`src/rtl/servisia_pkg.sv`:
```
// Shared definitions for the UART boot loader: FSM encodings and UART framing constants.
package servisia_pkg;

    localparam int UART_BITS = 8;

    typedef enum logic [2:0] {
        BOOT_HDR_LO,
        BOOT_HDR_HI,
        BOOT_DATA,
        BOOT_CSUM,
        BOOT_RUN
    } boot_state_t;

    typedef enum logic [1:0] {
        RX_IDLE,
        RX_START,
        RX_BITS,
        RX_STOP
    } rx_state_t;

endpackage

```
`src/rtl/uart_rx.sv`:
```
// 8N1 UART receiver: 2-FF synchronizer, mid-bit sampling, one-cycle valid or framing-error pulse.
module uart_rx
    import servisia_pkg::*;
#(
    parameter int CLKS_PER_BIT = 104
) (
    input  logic                 clk_i,
    input  logic                 rst_i,
    input  logic                 rx_i,
    output logic [UART_BITS-1:0] data_o,
    output logic                 valid_o,
    output logic                 frame_err_o
);
    localparam int CW = $clog2(CLKS_PER_BIT);
    localparam int BW = $clog2(UART_BITS);
    localparam logic [CW-1:0] HALF_BIT = CW'(CLKS_PER_BIT / 2 - 1);
    localparam logic [CW-1:0] FULL_BIT = CW'(CLKS_PER_BIT - 1);
    localparam logic [BW-1:0] LAST_BIT = BW'(UART_BITS - 1);

    logic                 rx_meta, rx_sync, rx_prev;
    rx_state_t            state_q, state_d;
    logic [CW-1:0]        cnt_q, cnt_d;
    logic [BW-1:0]        bit_q, bit_d;
    logic [UART_BITS-1:0] shift_q, shift_d;
    logic                 valid_d, frame_err_d;

    // NOTE: sequential state uses non-blocking assignments so every flop samples pre-edge values.
    always_ff @(posedge clk_i or posedge rst_i) begin
        if (rst_i) begin
            rx_meta     <= 1'b1;
            rx_sync     <= 1'b1;
            rx_prev     <= 1'b1;
            state_q     <= RX_IDLE;
            cnt_q       <= '0;
            bit_q       <= '0;
            shift_q     <= '0;
            valid_o     <= 1'b0;
            frame_err_o <= 1'b0;
        end else begin
            rx_meta     <= rx_i;
            rx_sync     <= rx_meta;
            rx_prev     <= rx_sync;
            state_q     <= state_d;
            cnt_q       <= cnt_d;
            bit_q       <= bit_d;
            shift_q     <= shift_d;
            valid_o     <= valid_d;
            frame_err_o <= frame_err_d;
        end
    end

    // NOTE: every always_comb output gets a default first, so no path can infer a latch.
    always_comb begin
        state_d     = state_q;
        cnt_d       = cnt_q;
        bit_d       = bit_q;
        shift_d     = shift_q;
        valid_d     = 1'b0;
        frame_err_d = 1'b0;
        case (state_q)
            RX_IDLE: begin
                if (rx_prev && !rx_sync) begin
                    state_d = RX_START;
                    cnt_d   = '0;
                end
            end
            RX_START: begin
                if (cnt_q == HALF_BIT) begin
                    cnt_d = '0;
                    bit_d = '0;
                    // A start bit that is high again at mid-bit was only a glitch.
                    state_d = rx_sync ? RX_IDLE : RX_BITS;
                end else begin
                    cnt_d = cnt_q + CW'(1);
                end
            end
            RX_BITS: begin
                if (cnt_q == FULL_BIT) begin
                    cnt_d   = '0;
                    shift_d = {rx_sync, shift_q[UART_BITS-1:1]};
                    bit_d   = bit_q + BW'(1);
                    if (bit_q == LAST_BIT) state_d = RX_STOP;
                end else begin
                    cnt_d = cnt_q + CW'(1);
                end
            end
            RX_STOP: begin
                if (cnt_q == FULL_BIT) begin
                    cnt_d       = '0;
                    state_d     = RX_IDLE;
                    valid_d     = rx_sync;
                    frame_err_d = !rx_sync;
                end else begin
                    cnt_d = cnt_q + CW'(1);
                end
            end
            default: state_d = RX_IDLE;
        endcase
    end

    assign data_o = shift_q;

endmodule

```
`src/rtl/uart_boot_loader.sv`:
```
// Boot loader: receives a length/payload/checksum frame over UART into SRAM, then hands
// the SRAM port to the core as a combinational pass-through.
module uart_boot_loader
    import servisia_pkg::*;
#(
    parameter int aw           = 14,
    parameter int CLKS_PER_BIT = 104
) (
    input  logic          clk_i,
    input  logic          rst_i,
    input  logic          uart_rx_i,
    output logic          core_rst_o,
    input  logic [aw-1:0] core_waddr_i,
    input  logic [7:0]    core_wdata_i,
    input  logic          core_wen_i,
    input  logic [aw-1:0] core_raddr_i,
    input  logic          core_ren_i,
    output logic [7:0]    core_rdata_o,
    output logic [aw-1:0] sram_addr_o,
    output logic [7:0]    sram_wdata_o,
    output logic          sram_wen_o,
    output logic          sram_ren_o,
    input  logic [7:0]    sram_rdata_i,
    output logic          done_o,
    output logic          err_o
);
    localparam logic [16:0] MEMSIZE = 17'(1 << aw);

    logic [UART_BITS-1:0] rx_data;
    logic                 rx_valid, rx_frame_err;
    boot_state_t          state_q, state_d;
    logic [aw:0]          addr_q, addr_d, addr_inc, len_q, len_d;
    logic [7:0]           len_lo_q, len_lo_d, sum_q, sum_d, wdata_q, wdata_d;
    logic [aw-1:0]        waddr_q, waddr_d;
    logic                 wen_q, wen_d, err_q, err_d;
    logic [16:0]          frame_len;
    logic                 run;

    uart_rx #(.CLKS_PER_BIT(CLKS_PER_BIT)) u_rx (
        .clk_i       (clk_i),
        .rst_i       (rst_i),
        .rx_i        (uart_rx_i),
        .data_o      (rx_data),
        .valid_o     (rx_valid),
        .frame_err_o (rx_frame_err)
    );

    always_ff @(posedge clk_i or posedge rst_i) begin
        if (rst_i) begin
            state_q  <= BOOT_HDR_LO;
            addr_q   <= '0;
            len_q    <= '0;
            len_lo_q <= '0;
            sum_q    <= '0;
            waddr_q  <= '0;
            wdata_q  <= '0;
            wen_q    <= 1'b0;
            err_q    <= 1'b0;
        end else begin
            state_q  <= state_d;
            addr_q   <= addr_d;
            len_q    <= len_d;
            len_lo_q <= len_lo_d;
            sum_q    <= sum_d;
            waddr_q  <= waddr_d;
            wdata_q  <= wdata_d;
            wen_q    <= wen_d;
            err_q    <= err_d;
        end
    end

    // The counter carries one extra bit so a full-memory image ends without wrapping to 0.
    assign addr_inc  = addr_q + (aw + 1)'(1);
    assign frame_len = {1'b0, rx_data, len_lo_q};

    always_comb begin
        state_d  = state_q;
        addr_d   = addr_q;
        len_d    = len_q;
        len_lo_d = len_lo_q;
        sum_d    = sum_q;
        waddr_d  = waddr_q;
        wdata_d  = wdata_q;
        wen_d    = 1'b0;
        err_d    = err_q;
        if (state_q != BOOT_RUN && rx_frame_err) begin
            state_d = BOOT_HDR_LO;
            err_d   = 1'b1;
            addr_d  = '0;
            sum_d   = '0;
        end else if (state_q != BOOT_RUN && rx_valid) begin
            case (state_q)
                BOOT_HDR_LO: begin
                    len_lo_d = rx_data;
                    state_d  = BOOT_HDR_HI;
                end
                BOOT_HDR_HI: begin
                    if (frame_len == '0) begin
                        state_d = BOOT_RUN;
                    end else if (frame_len > MEMSIZE) begin
                        state_d = BOOT_HDR_LO;
                        err_d   = 1'b1;
                    end else begin
                        len_d   = frame_len[aw:0];
                        addr_d  = '0;
                        sum_d   = '0;
                        state_d = BOOT_DATA;
                    end
                end
                BOOT_DATA: begin
                    wen_d   = 1'b1;
                    waddr_d = addr_q[aw-1:0];
                    wdata_d = rx_data;
                    addr_d  = addr_inc;
                    sum_d   = sum_q + rx_data;
                    if (addr_inc == len_q) state_d = BOOT_CSUM;
                end
                BOOT_CSUM: begin
                    if (rx_data == sum_q) begin
                        state_d = BOOT_RUN;
                    end else begin
                        state_d = BOOT_HDR_LO;
                        err_d   = 1'b1;
                        addr_d  = '0;
                        sum_d   = '0;
                    end
                end
                default: state_d = state_q;
            endcase
        end
    end

    assign run          = (state_q == BOOT_RUN);
    assign core_rst_o   = !run;
    assign done_o       = run;
    assign err_o        = err_q;
    assign sram_addr_o  = run ? (core_wen_i ? core_waddr_i : core_raddr_i) : waddr_q;
    assign sram_wdata_o = run ? core_wdata_i : wdata_q;
    assign sram_wen_o   = run ? core_wen_i : wen_q;
    assign sram_ren_o   = run & core_ren_i;
    assign core_rdata_o = run ? sram_rdata_i : 8'h00;

endmodule

```
`config.mk`:
```
export PLATFORM = ihp-sg13g2
export DESIGN_NAME = uart_boot_loader
export DESIGN_NICKNAME = d
export VERILOG_FILES = /design/src/rtl/servisia_pkg.sv /design/src/rtl/uart_rx.sv /design/src/rtl/uart_boot_loader.sv
export SDC_FILE = /design/constraint.sdc
export NUM_CORES = 1
export LEC_CHECK = 0
export BUFFER_PORTS_ARGS = -buffer_cell sg13g2_buf_2
export CORE_UTILIZATION = 53
export CTS_CLUSTER_SIZE = 7
export DETAILED_ROUTE_END_ITERATION = 7
export GPL_TIMING_DRIVEN = 0
export PLACE_DENSITY = 0.84
export RECOVER_POWER = 100
export SYNTH_ARGS = -nofsm -noshare
export SYNTH_HDL_FRONTEND = slang
export SYNTH_HIERARCHICAL = 1
export SYNTH_SLANG_ARGS = --single-unit
```
`constraint.sdc`:
```
create_clock -name clk_i -period 1.7 [get_ports clk_i]
set_clock_uncertainty 0.1 [all_clocks]
set_input_delay 0.17 -clock clk_i [delete_from_list [all_inputs] [get_ports clk_i]]
set_output_delay 0.17 -clock clk_i [all_outputs]
set_load 0.01 [all_outputs]
```
==> out/metrics.csv, run 1 <==
metric;value;unit
run_status;finished, violations left;
violated_checks;fanout limit, setup timing;
min_delay_path_depth;0;
post_synth_most_frequent_cells;dfrbpq_1, nand2_1, o21ai_1;
worst_flop_to_flop_path_startpoint;u_rx/data_o[2];
synth_ff_type;dfrbpq_1;
power_density;434;nW/um^2
ys_types;38;
cts_sinks;98;
initial_antenna_violation_count;0;
timing_max_transition_violations_final;0;
required;1.77;ns
antenna_cells;0;
routed_wire_length_per_instance;30.4;um
synth_top_cell_area_share;0.460;
place_ws;-0.571;ns
postSynthRegisterBits;98;
place.port_buffers;82;
synthesized_cell_area;10400;sq um
die_area;30700;sq um
p_leak;0.486;uW
layout_min_cycle_time;1.82;ns
period_share;1.07;
congestion_overflow_gr;0;
grt_pass1_vias;5180;
initial_core_util;0.549;
maximum_number_of_pins_on_one_net_before_global_route_repair;17;
worst-setup-path-type;reg -> reg;
postRouteWirelength;24.8;mm
hold_start;u_rx/rx_meta;
rr_worst_depth;12;
fanout_violations;1;
ys_warn_count;4;
slowest_stage;dfrbpq_2;
worstSkewPairLatency;0.29;ns
nWellTaps;0;
die_height;175;um
design_area;13100;sq um
detailed_place_hpwl;17.9;mm
hold_path.class;reg -> reg;
crit_arrival;1.89;ns
yosysSeqAreaShare;0.460;
clock-root-buffer;buf_8;
critical_path.n_buffers_inverters;7;
clk_pin_slew;0.03;ns
relSlewSlack;0.889;
synth.area.top_cells;dfrbpq_1, mux2_1, o21ai_1;
synth_area_leader_cell;dfrbpq_1;
dr.pass1.iters;5;
synth_most_common_cell;dfrbpq_1;
cts_inserted_buffers;17;
area_delta_synth_final;25.7;%
cts-root-to-sink-buffers;2;
worst_r2r_endpoint;len_q[2];
num_rows;36;
syn_inst;620;
die_wd;175;um
fin_worst_hold_slack;0.0944;ns
hold-path-endpoint;u_rx/rx_sync;
core_area;19000;sq um
type_of_element_launching_the_critical_path;register;
vias;5533;
timing.final.hold_violations;0;
tightestPinTransition;0.279;ns
clock_tree.htree_level_count;4;
setup.reg_to_reg.worst_slack;-0.12;ns
vias_per_cell;6.77;
crit_path_cell_trace;buf_8, buf_16, nor4_2, nand4_1, buf_2, xnor2_1, nand4_1, buf_4, buf_16, buf_16, buf_16, mux2_1;
top_level_ports;84;
vdd_ir_drop_max;0.0160;V
syn-mean-instance-area;16.8;sq um
fmax;0.550;GHz
final_layout_size_suffix_gt1_frac;0.222;
globalRouteTotalUtil;0.103;
final.setup.tns;-2.02;ns
grt_pass1_wl;36.5;mm
syn_nets;669;
path_common_cell;buf_16;
gp_congestion;0.521;
tritoncts;built;
timing.max_cap.violations;0;
setup.worst_path.end_class;register;
rsz_0062_raised_after_global_routing;yes;
worst_path_dominant_cell_family;buffers and inverters;
first_iter_violations;474;
finalSetupViolations;36;
crit_path_max_fanout;8;
finalNetCount;854;
drcViolationCount;0;
dpl_cell_area;11600;sq um
crit_path_max_incr_delay;0.20;ns
antenna_violating_nets_post_route;0;
final_critical_path_setup_slack;-0.119;ns
total_power;5690;uW
## cells by family after synthesis
logic type	share of synthesized area
multiplexers	0.0977
buffers and inverters	0.0655
AND/OR/NAND/NOR	0.216
XOR/XNOR	0.0403
AO/OA/AOI/OAI	0.120
flip-flops	0.460
## metal layers
| metal | global-route usage | vias up | wire length [um] |
|---|---|---|---|
| Metal2 | 0.276 | 2551 | 12900 |
| Metal3 | 0.144 | 351 | 9650 |
| Metal1 | - | 2623 | - |
| Metal4 | 0.00779 | 8 | 2240 |
| Metal5 | 0 | - | 42 |
## cell type report
| type | count | area [sq um] |
|---|---|---|
| Buffer | 43 | 613 |
| Clock buffer | 17 | 749 |
| Clock inverter | 14 | 76.2 |
| Fill cell | 799 | 5890 |
| Inverter | 22 | 123 |
| Multi-Input combinational cell | 455 | 5040 |
| Sequential cell | 98 | 4800 |
| Timing Repair Buffer | 168 | 1720 |
## where the power goes
group | internal, uW | total (uW) | switching [uW]
logic | 145 | 336 | 192
clock network | 1430 | 2120 | 686
registers | 3200 | 3240 | 36.7
## cells in the final DEF (no fill, tap or decap), types with 26 or more instances in the layout
master    netlist  final
nand3_1        26     26
nand2_1        57     55
nor2_1         30     28
mux2_1         54     54
buf_1          20     73
a21oi_1        28     28
dfrbpq_1       98     96
inv_1          22     34
buf_2          10    101
o21ai_1        57     57
## registers in the layout (all words and copies together) (netlist names), 2 cells and up
signal	count
state_q	3
u_rx/cnt_q	7
len_q	15
sum_q	8
u_rx/bit_q	3
u_rx/data_o	8
u_rx/state_q	2
addr_q	15
wdata_q	8
waddr_q	14
len_lo_q	8
## stage by stage
step	instances	util
floorplan	620	-
global placement	702	0.588
detailed placement	753	0.608
CTS	797	0.668
global route	817	0.690
finish	817	0.690
## worst max path at each step
stage | start | to | slack, ns | depth (start not counted)
floorplan | addr_q[2] | state_q[0] | 0.15 | 8
global route | u_rx/data_o[2] | len_q[2] | -0.17 | 12
CTS | addr_q[1] | state_q[0] | 0.007 | 12
finish | u_rx/data_o[2] | len_q[2] | -0.12 | 12
detailed placement | u_rx/data_o[2] | len_q[13] | -0.57 | 11
global placement | u_rx/data_o[2] | sum_q[3] | -0.05 | 8
## worst reg2reg max path: stages, from the launching register on
cell,delay [ns]
dfrbpq_2,0.20
buf_8,0.09
buf_16,0.08
nor4_2,0.13
nand4_1,0.15
buf_2,0.12
xnor2_1,0.16
nand4_1,0.18
buf_4,0.13
buf_16,0.08
buf_16,0.07
buf_16,0.07
mux2_1,0.14
## timing repair
action / 4_1_cts / 5_1_grt
endpoints found under the hold margin: 1 / 0
setup buffers: 12 / 23
pin swaps: 10 / 20
hold buffers: 1 / 0
resized for setup: 46 / 35
setup endpoints to repair: 89 / 65
Power figures use the tool's default switching activity.
==> run 2: changes to the inputs <==
--- a/config.mk
+++ b/config.mk
@@ -16,3 +16,4 @@
 export SYNTH_HDL_FRONTEND = slang
 export SYNTH_HIERARCHICAL = 1
 export SYNTH_SLANG_ARGS = --single-unit
+export TNS_END_PERCENT = 10
==> constraint.sdc (replaced) <==
create_clock -name clk_i -period 1.7 [get_ports clk_i]
set_clock_uncertainty 0.1 [all_clocks]
set_input_delay 0.34 -clock clk_i [delete_from_list [all_inputs] [get_ports clk_i]]
set_output_delay 0.34 -clock clk_i [all_outputs]
set_load 0.01 [all_outputs]
==> run 2 against run 1 <==
- the flow still finishes with violations (fanout limit, setup timing)
- hold slack got worse by 0.036 ns
- cell count grew 0.24%
- worst setup slack better by 0.045 ns
- cell area is 1.5% higher
- utilization increased by 1.1 points
- register-to-register slack improved by 0.05 ns
- global-route usage increased by 0.054 points
- sequential power about the same
- first-iteration DRC count increased by 14%
- largest cell class unchanged
- largest power group unchanged
==> out/metrics.csv, run 2 (synthesis results as in run 1) <==
metric;value;unit;change
initial_core_util;0.549;;unchanged
run_status;finished, violations left;;
fmax;0.564;GHz;+2.5%
required;1.77;ns;about the same
worstSkewPairLatency;0.30;ns;about the same
worst_flop_to_flop_path_startpoint;u_rx/data_o[2];;
initial_antenna_violation_count;0;;unchanged
path_common_cell;buf_16;;
crit_path_cell_trace;buf_8, buf_16, nor4_2, nand4_1, buf_2, xnor2_1, nand4_1, buf_4, buf_16, buf_16, buf_1, nand2_1, o21ai_1;;
layout_common_cells;buf_2, dfrbpq_1, buf_1, o21ai_1, nand2_1;;
area_delta_synth_final;27.6;%;
timing_max_transition_violations_final;0;;unchanged
top_level_ports;84;;unchanged
rsz_0062_raised_after_global_routing;yes;;
cts_inserted_buffers;17;;unchanged
finalNetCount;856;;+0.23%
postCtsHoldBufs;0;;-1
violated_checks;fanout limit, setup timing;;
vias;5646;;+2.0%
finalSetupViolations;40;;+11%
crit_arrival;1.84;ns;-0.05 ns
p_leak;0.482;uW;-0.84%
globalRouteTotalUtil;0.104;;+0.000545
cts-root-to-sink-buffers;2;;unchanged
timing.final.hold_violations;0;;unchanged
grt_pass1_wl;36.6;mm;+0.38%
worst-setup-path-type;reg -> reg;;
layout.core_utilization;0.701;;+0.0105
worst_r2r_endpoint;len_q[14];;
mostFrequentLayoutCell;buf_2;;
maximum_number_of_pins_on_one_net_before_global_route_repair;17;;unchanged
min_delay_path_depth;2;;+2
place_ws;-0.571;ns;unchanged
timing.max_cap.violations;0;;unchanged
rr_worst_depth;13;;+1
setup.reg_to_reg.worst_slack;-0.07;ns;+0.05 ns
fanout_violations;1;;unchanged
first_iter_violations;541;;+14%
place.port_buffers;82;;unchanged
relSlewSlack;0.874;;-0.0146
postRouteWirelength;26.0;mm;+4.8%
cts_sinks;98;;unchanged
drcViolationCount;0;;unchanged
period_share;1.04;;-0.0266
tritoncts;built;;
dr.pass1.iters;5;;unchanged
critical_path.n_buffers_inverters;7;;unchanged
setup.worst_path.end_class;register;;
largest_registers;addr_q x15, len_q x15, waddr_q x14;;
hold_path.class;in -> reg;;
die_height;175;um;unchanged
num-fill-cells;771;;-3.5%
clock_tree.htree_level_count;4;;unchanged
power_density;429;nW/um^2;-1.1%
antenna_cells;0;;unchanged
nWellTaps;0;;unchanged
congestion_overflow_gr;0;;unchanged
final_critical_path_setup_slack;-0.0740;ns;+0.0452 ns
worst_path_dominant_cell_family;buffers and inverters;;
routed_wire_length_per_instance;31.7;um;+4.5%
clk_pin_slew;0.03;ns;about the same
fin_worst_hold_slack;0.0584;ns;-0.0360 ns
hold-path-endpoint;u_rx/rx_meta;;
gp_congestion;0.521;;unchanged
vias_per_cell;6.89;;+1.8%
slowest_stage;dfrbpq_2;;
grt_pass1_vias;5156;;-0.46%
crit_path_max_incr_delay;0.19;ns;about the same
final_cells;819;;+0.24%
layout_min_cycle_time;1.77;ns;-0.0452 ns
hold_start;uart_rx_i;;
die_area;30700;sq um;unchanged
detailed_place_hpwl;17.9;mm;unchanged
num_rows;36;;unchanged
type_of_element_launching_the_critical_path;register;;
crit_path_max_fanout;5;;-3
post_placement_cell_count;753;;unchanged
clock-root-buffer;buf_8;;
final_layout_size_suffix_gt1_frac;0.225;;+0.00312
die_wd;175;um;unchanged
core_area;19000;sq um;unchanged
vdd_ir_drop_max;0.00827;V;-48%
antenna_violating_nets_post_route;0;;unchanged
tightestPinTransition;0.316;ns;+0.0367 ns
run 2: changes by cell type in the layout (fill, tap and decap cells not counted), moves of 2 or more:
| cell | change |
|---|---|
| buf_16 | +5 |
| buf_2 | -3 |
| dfrbpq_1 | -2 |
| dfrbpq_2 | +2 |
run 2: worst register-to-register path, stage by stage (launching register included):
cell	delay (ns)
dfrbpq_2	0.19
buf_8	0.08
buf_16	0.07
nor4_2	0.14
nand4_1	0.15
buf_2	0.12
xnor2_1	0.16
nand4_1	0.15
buf_4	0.12
buf_16	0.08
buf_16	0.07
buf_1	0.09
nand2_1	0.06
o21ai_1	0.06
run 2: power breakdown:
part | total [uW] | internal, uW | switching [uW]
logic | 335 | 141 | 195
registers | 3240 | 3200 | 36.6
clock network | 2140 | 1430 | 709
total | 5710 | 4770 | 940
run 2: cell type report:
type | instances | area (sq um) | area share
Buffer | 43 | 704 | 0.0528
Clock buffer | 17 | 749 | 0.0563
Clock inverter | 14 | 76.2 | 0.00572
Inverter | 22 | 134 | 0.0101
Multi-Input combinational cell | 455 | 5030 | 0.378
Sequential cell | 98 | 4810 | 0.361
Timing Repair Buffer | 170 | 1820 | 0.136
run 2: timing repair:
action / in CTS / in global routing
pin swaps: 11 / 31
gates resized for setup: 59 / 38
setup buffers: 13 / 24
endpoints found under the setup margin: 92 / 73
run 2: per-layer routing:
metal   wire length [um]  up-vias  share of wire  global-route usage
Metal2             13300     2617           0.51               0.276
Metal5                 3        -        0.00012                   0
Metal4              2590        4           0.10              0.0109
Metal1                 -     2624              -                   -
Metal3             10100      401           0.39               0.144
run 2: metrics by stage:
stage / setup TNS [ns] / power (uW) / cell area [sq um]
6_report: -1.43 / 5710 / 13300
5_1_grt: -5.02 / 5850 / 13300
4_1_cts: 0 / 5700 / 12800
3_5_place_dp: -18.09 / 3580 / 11600
3_3_place_gp: -0.200 / 3540 / 11200
2_1_floorplan: 0 / 3470 / 10400
run 2: worst max path at each step:
stage,to,slack [ns],from,cells past startpoint
2_1_floorplan,state_q[0],0.15,addr_q[2],8
3_3_place_gp,sum_q[3],-0.05,u_rx/data_o[2],8
3_5_place_dp,len_q[13],-0.57,u_rx/data_o[2],11
4_1_cts,core_rdata_o[2],0.001,state_q[1],10
5_1_grt,len_q[2],-0.14,u_rx/data_o[2],12
6_report,len_q[14],-0.07,u_rx/data_o[2],13
==> run 3: changes to the inputs <==
--- a/config.mk
+++ b/config.mk
@@ -6,11 +6,13 @@
 export NUM_CORES = 1
 export LEC_CHECK = 0
 export BUFFER_PORTS_ARGS = -buffer_cell sg13g2_buf_2
-export CORE_UTILIZATION = 53
+export CORE_UTILIZATION = 54
+export CTS_BUF_LIST = sg13g2_buf_4 sg13g2_buf_8
+export CTS_CLUSTER_DIAMETER = 200
 export CTS_CLUSTER_SIZE = 7
 export DETAILED_ROUTE_END_ITERATION = 7
 export GPL_TIMING_DRIVEN = 0
-export PLACE_DENSITY = 0.84
+export PLACE_DENSITY = 0.85
 export RECOVER_POWER = 100
 export SYNTH_ARGS = -nofsm -noshare
 export SYNTH_HDL_FRONTEND = slang
==> run 3 against run 2 <==
- via count decreased by 0.44%
- register-to-register slack better by 0.04 ns
- die area decreased by 1.5%
- flip-flop and latch count stayed put
- sequential share of layout area up 1.3 points
- hold slack improved by 0.037 ns
- highest routed layer unchanged
- utilization is 1.9 points lower
- the flow still finishes with violations (fanout limit, setup timing)
- first-iteration DRC count shrank 7.6%
- count of clock-buffer cells in the layout unchanged
- global-route usage hardly changed
- sequential power about the same
==> out/metrics.csv, run 3 (synthesis results as in run 1) <==
metric;value;unit;change
nWellTaps;0;;unchanged
required;1.70;ns;-0.07 ns
clock-root-buffer;buf_8;;
crit_path_max_fanout;4;;-1
p_leak;0.487;uW;+1.0%
routed_wire_length_per_instance;29.8;um;-6.1%
period_share;1.02;;-0.0256
initial_core_util;0.553;;+0.00380
cts_sinks;98;;unchanged
largest_registers;addr_q x15, len_q x15, waddr_q x14;;
dr.pass1.iters;4;;-1
vdd_ir_drop_max;0.00338;V;-59%
run_status;finished, violations left;;
globalRouteTotalUtil;0.104;;+0.000150
power_density;382;nW/um^2;-11%
first_iter_violations;500;;-7.6%
crit_arrival;1.73;ns;-0.11 ns
antenna_violating_nets_post_route;0;;unchanged
num_rows;36;;unchanged
relSlewSlack;0.870;;-0.00398
area_delta_synth_final;23.3;%;
finalNetCount;851;;-0.58%
antenna_cells;0;;unchanged
tritoncts;built;;
die_area;30300;sq um;-1.5%
place_ws;-0.612;ns;-0.0414 ns
setup.worst_path.end_class;register;;
setup.reg_to_reg.worst_slack;-0.03;ns;+0.04 ns
clk_pin_slew;0.03;ns;about the same
layout_min_cycle_time;1.73;ns;-0.0434 ns
rsz_0062_raised_after_global_routing;yes;;
detailed_place_hpwl;17.1;mm;-4.1%
worst-setup-path-type;reg -> reg;;
fmax;0.578;GHz;+2.5%
mostFrequentLayoutCell;buf_2;;
core_area;18900;sq um;-0.69%
gp_congestion;0.547;;+5.0%
place.port_buffers;82;;unchanged
top_level_ports;84;;unchanged
cts-root-to-sink-buffers;2;;unchanged
timing_max_transition_violations_final;0;;unchanged
final_critical_path_setup_slack;-0.0306;ns;+0.0434 ns
clock_tree.htree_level_count;4;;unchanged
grt_pass1_vias;5206;;+0.97%
timing.final.hold_violations;0;;unchanged
hold_path.class;reg -> reg;;
final_layout_size_suffix_gt1_frac;0.235;;+0.00998
postCtsHoldBufs;0;;unchanged
total_power;4920;uW;-14%
timing.max_cap.violations;0;;unchanged
vias;5621;;-0.44%
die_wd;174;um;-0.74%
finalSetupViolations;7;;-83%
layout_common_cells;buf_2, dfrbpq_1, buf_1, o21ai_1, nand2_1;;
vias_per_cell;6.91;;+0.17%
initial_antenna_violation_count;0;;unchanged
fin_worst_hold_slack;0.0950;ns;+0.0366 ns
grt_pass1_wl;36.1;mm;-1.4%
maximum_number_of_pins_on_one_net_before_global_route_repair;17;;unchanged
violated_checks;fanout limit, setup timing;;
congestion_overflow_gr;0;;unchanged
fanout_violations;1;;unchanged
die_height;174;um;-0.74%
postRouteWirelength;24.3;mm;-6.7%
cts_inserted_buffers;17;;unchanged
tightestPinTransition;0.325;ns;+0.00997 ns
final.setup.tns;-0.135;ns;+1.29 ns
worstSkewPairLatency;0.23;ns;-0.07 ns
drcViolationCount;0;;unchanged
type_of_element_launching_the_critical_path;register;;
-- run 3: changes by cell type in the layout (fill, tap and decap cells not counted), sizes merged --
cell  previous run  this run
buf            230       225
-- run 3: per-layer routing --
layer	vias to the layer above	wire length [um]	global-route usage
Metal5	-	188	0
Metal4	21	2160	0.00522
Metal3	365	9250	0.142
Metal2	2630	12700	0.285
Metal1	2605	-	-
-- run 3: worst max-delay path, stage by stage, from the launching register on --
cell	delay (ns)
dfrbpq_2	0.20
buf_8	0.08
buf_16	0.07
nor4_2	0.12
nand4_1	0.20
xnor2_1	0.14
nand4_1	0.18
buf_4	0.14
buf_16	0.08
buf_16	0.07
buf_4	0.08
nand2_1	0.06
o21ai_1	0.06
-- run 3: layout make-up --
| type | instances | area [sq um] |
|---|---|---|
| timing repair buffer | 165 | 1750 |
| clock buffer | 17 | 401 |
| buffer | 43 | 639 |
| fill | 797 | 6010 |
| clock inverter | 14 | 76.2 |
| sequential | 98 | 4810 |
| multi-input combinational | 455 | 5070 |
| inverter | 22 | 123 |
-- run 3: worst paths after layout --
path                                start              to  depth (start not counted)
setup / recovery           u_rx/data_o[2]       len_q[14]                         12
hold / removal               u_rx/rx_meta    u_rx/rx_sync                          0
setup reg to reg           u_rx/data_o[2]       len_q[14]                         12
hold reg to reg              u_rx/rx_meta    u_rx/rx_sync                          0
max in group asynchronous           rst_i        len_q[3]                          5
min in group asynchronous           rst_i  u_rx/data_o[2]                          3
-- run 3: through the flow --
step / utilization / instance area [sq um] / std cells
2_1_floorplan: - / 10400 / 620
3_3_place_gp: 0.593 / 11200 / 702
3_5_place_dp: 0.612 / 11500 / 752
4_1_cts: 0.659 / 12400 / 801
5_1_grt: 0.682 / 12900 / 814
6_report: 0.682 / 12900 / 814
-- run 3: power breakdown --
part	switching (uW)	internal, uW
combinational	191	143
clock	599	754
sequential	37.3	3200
-- run 3: repair_timing --
action                     CTS  global route
setup buffers               21            15
gates resized for setup     58            38
setup endpoints to repair   91            71
gates cloned                 0             0
pin swaps                   11            22
hold endpoints to repair     0             0
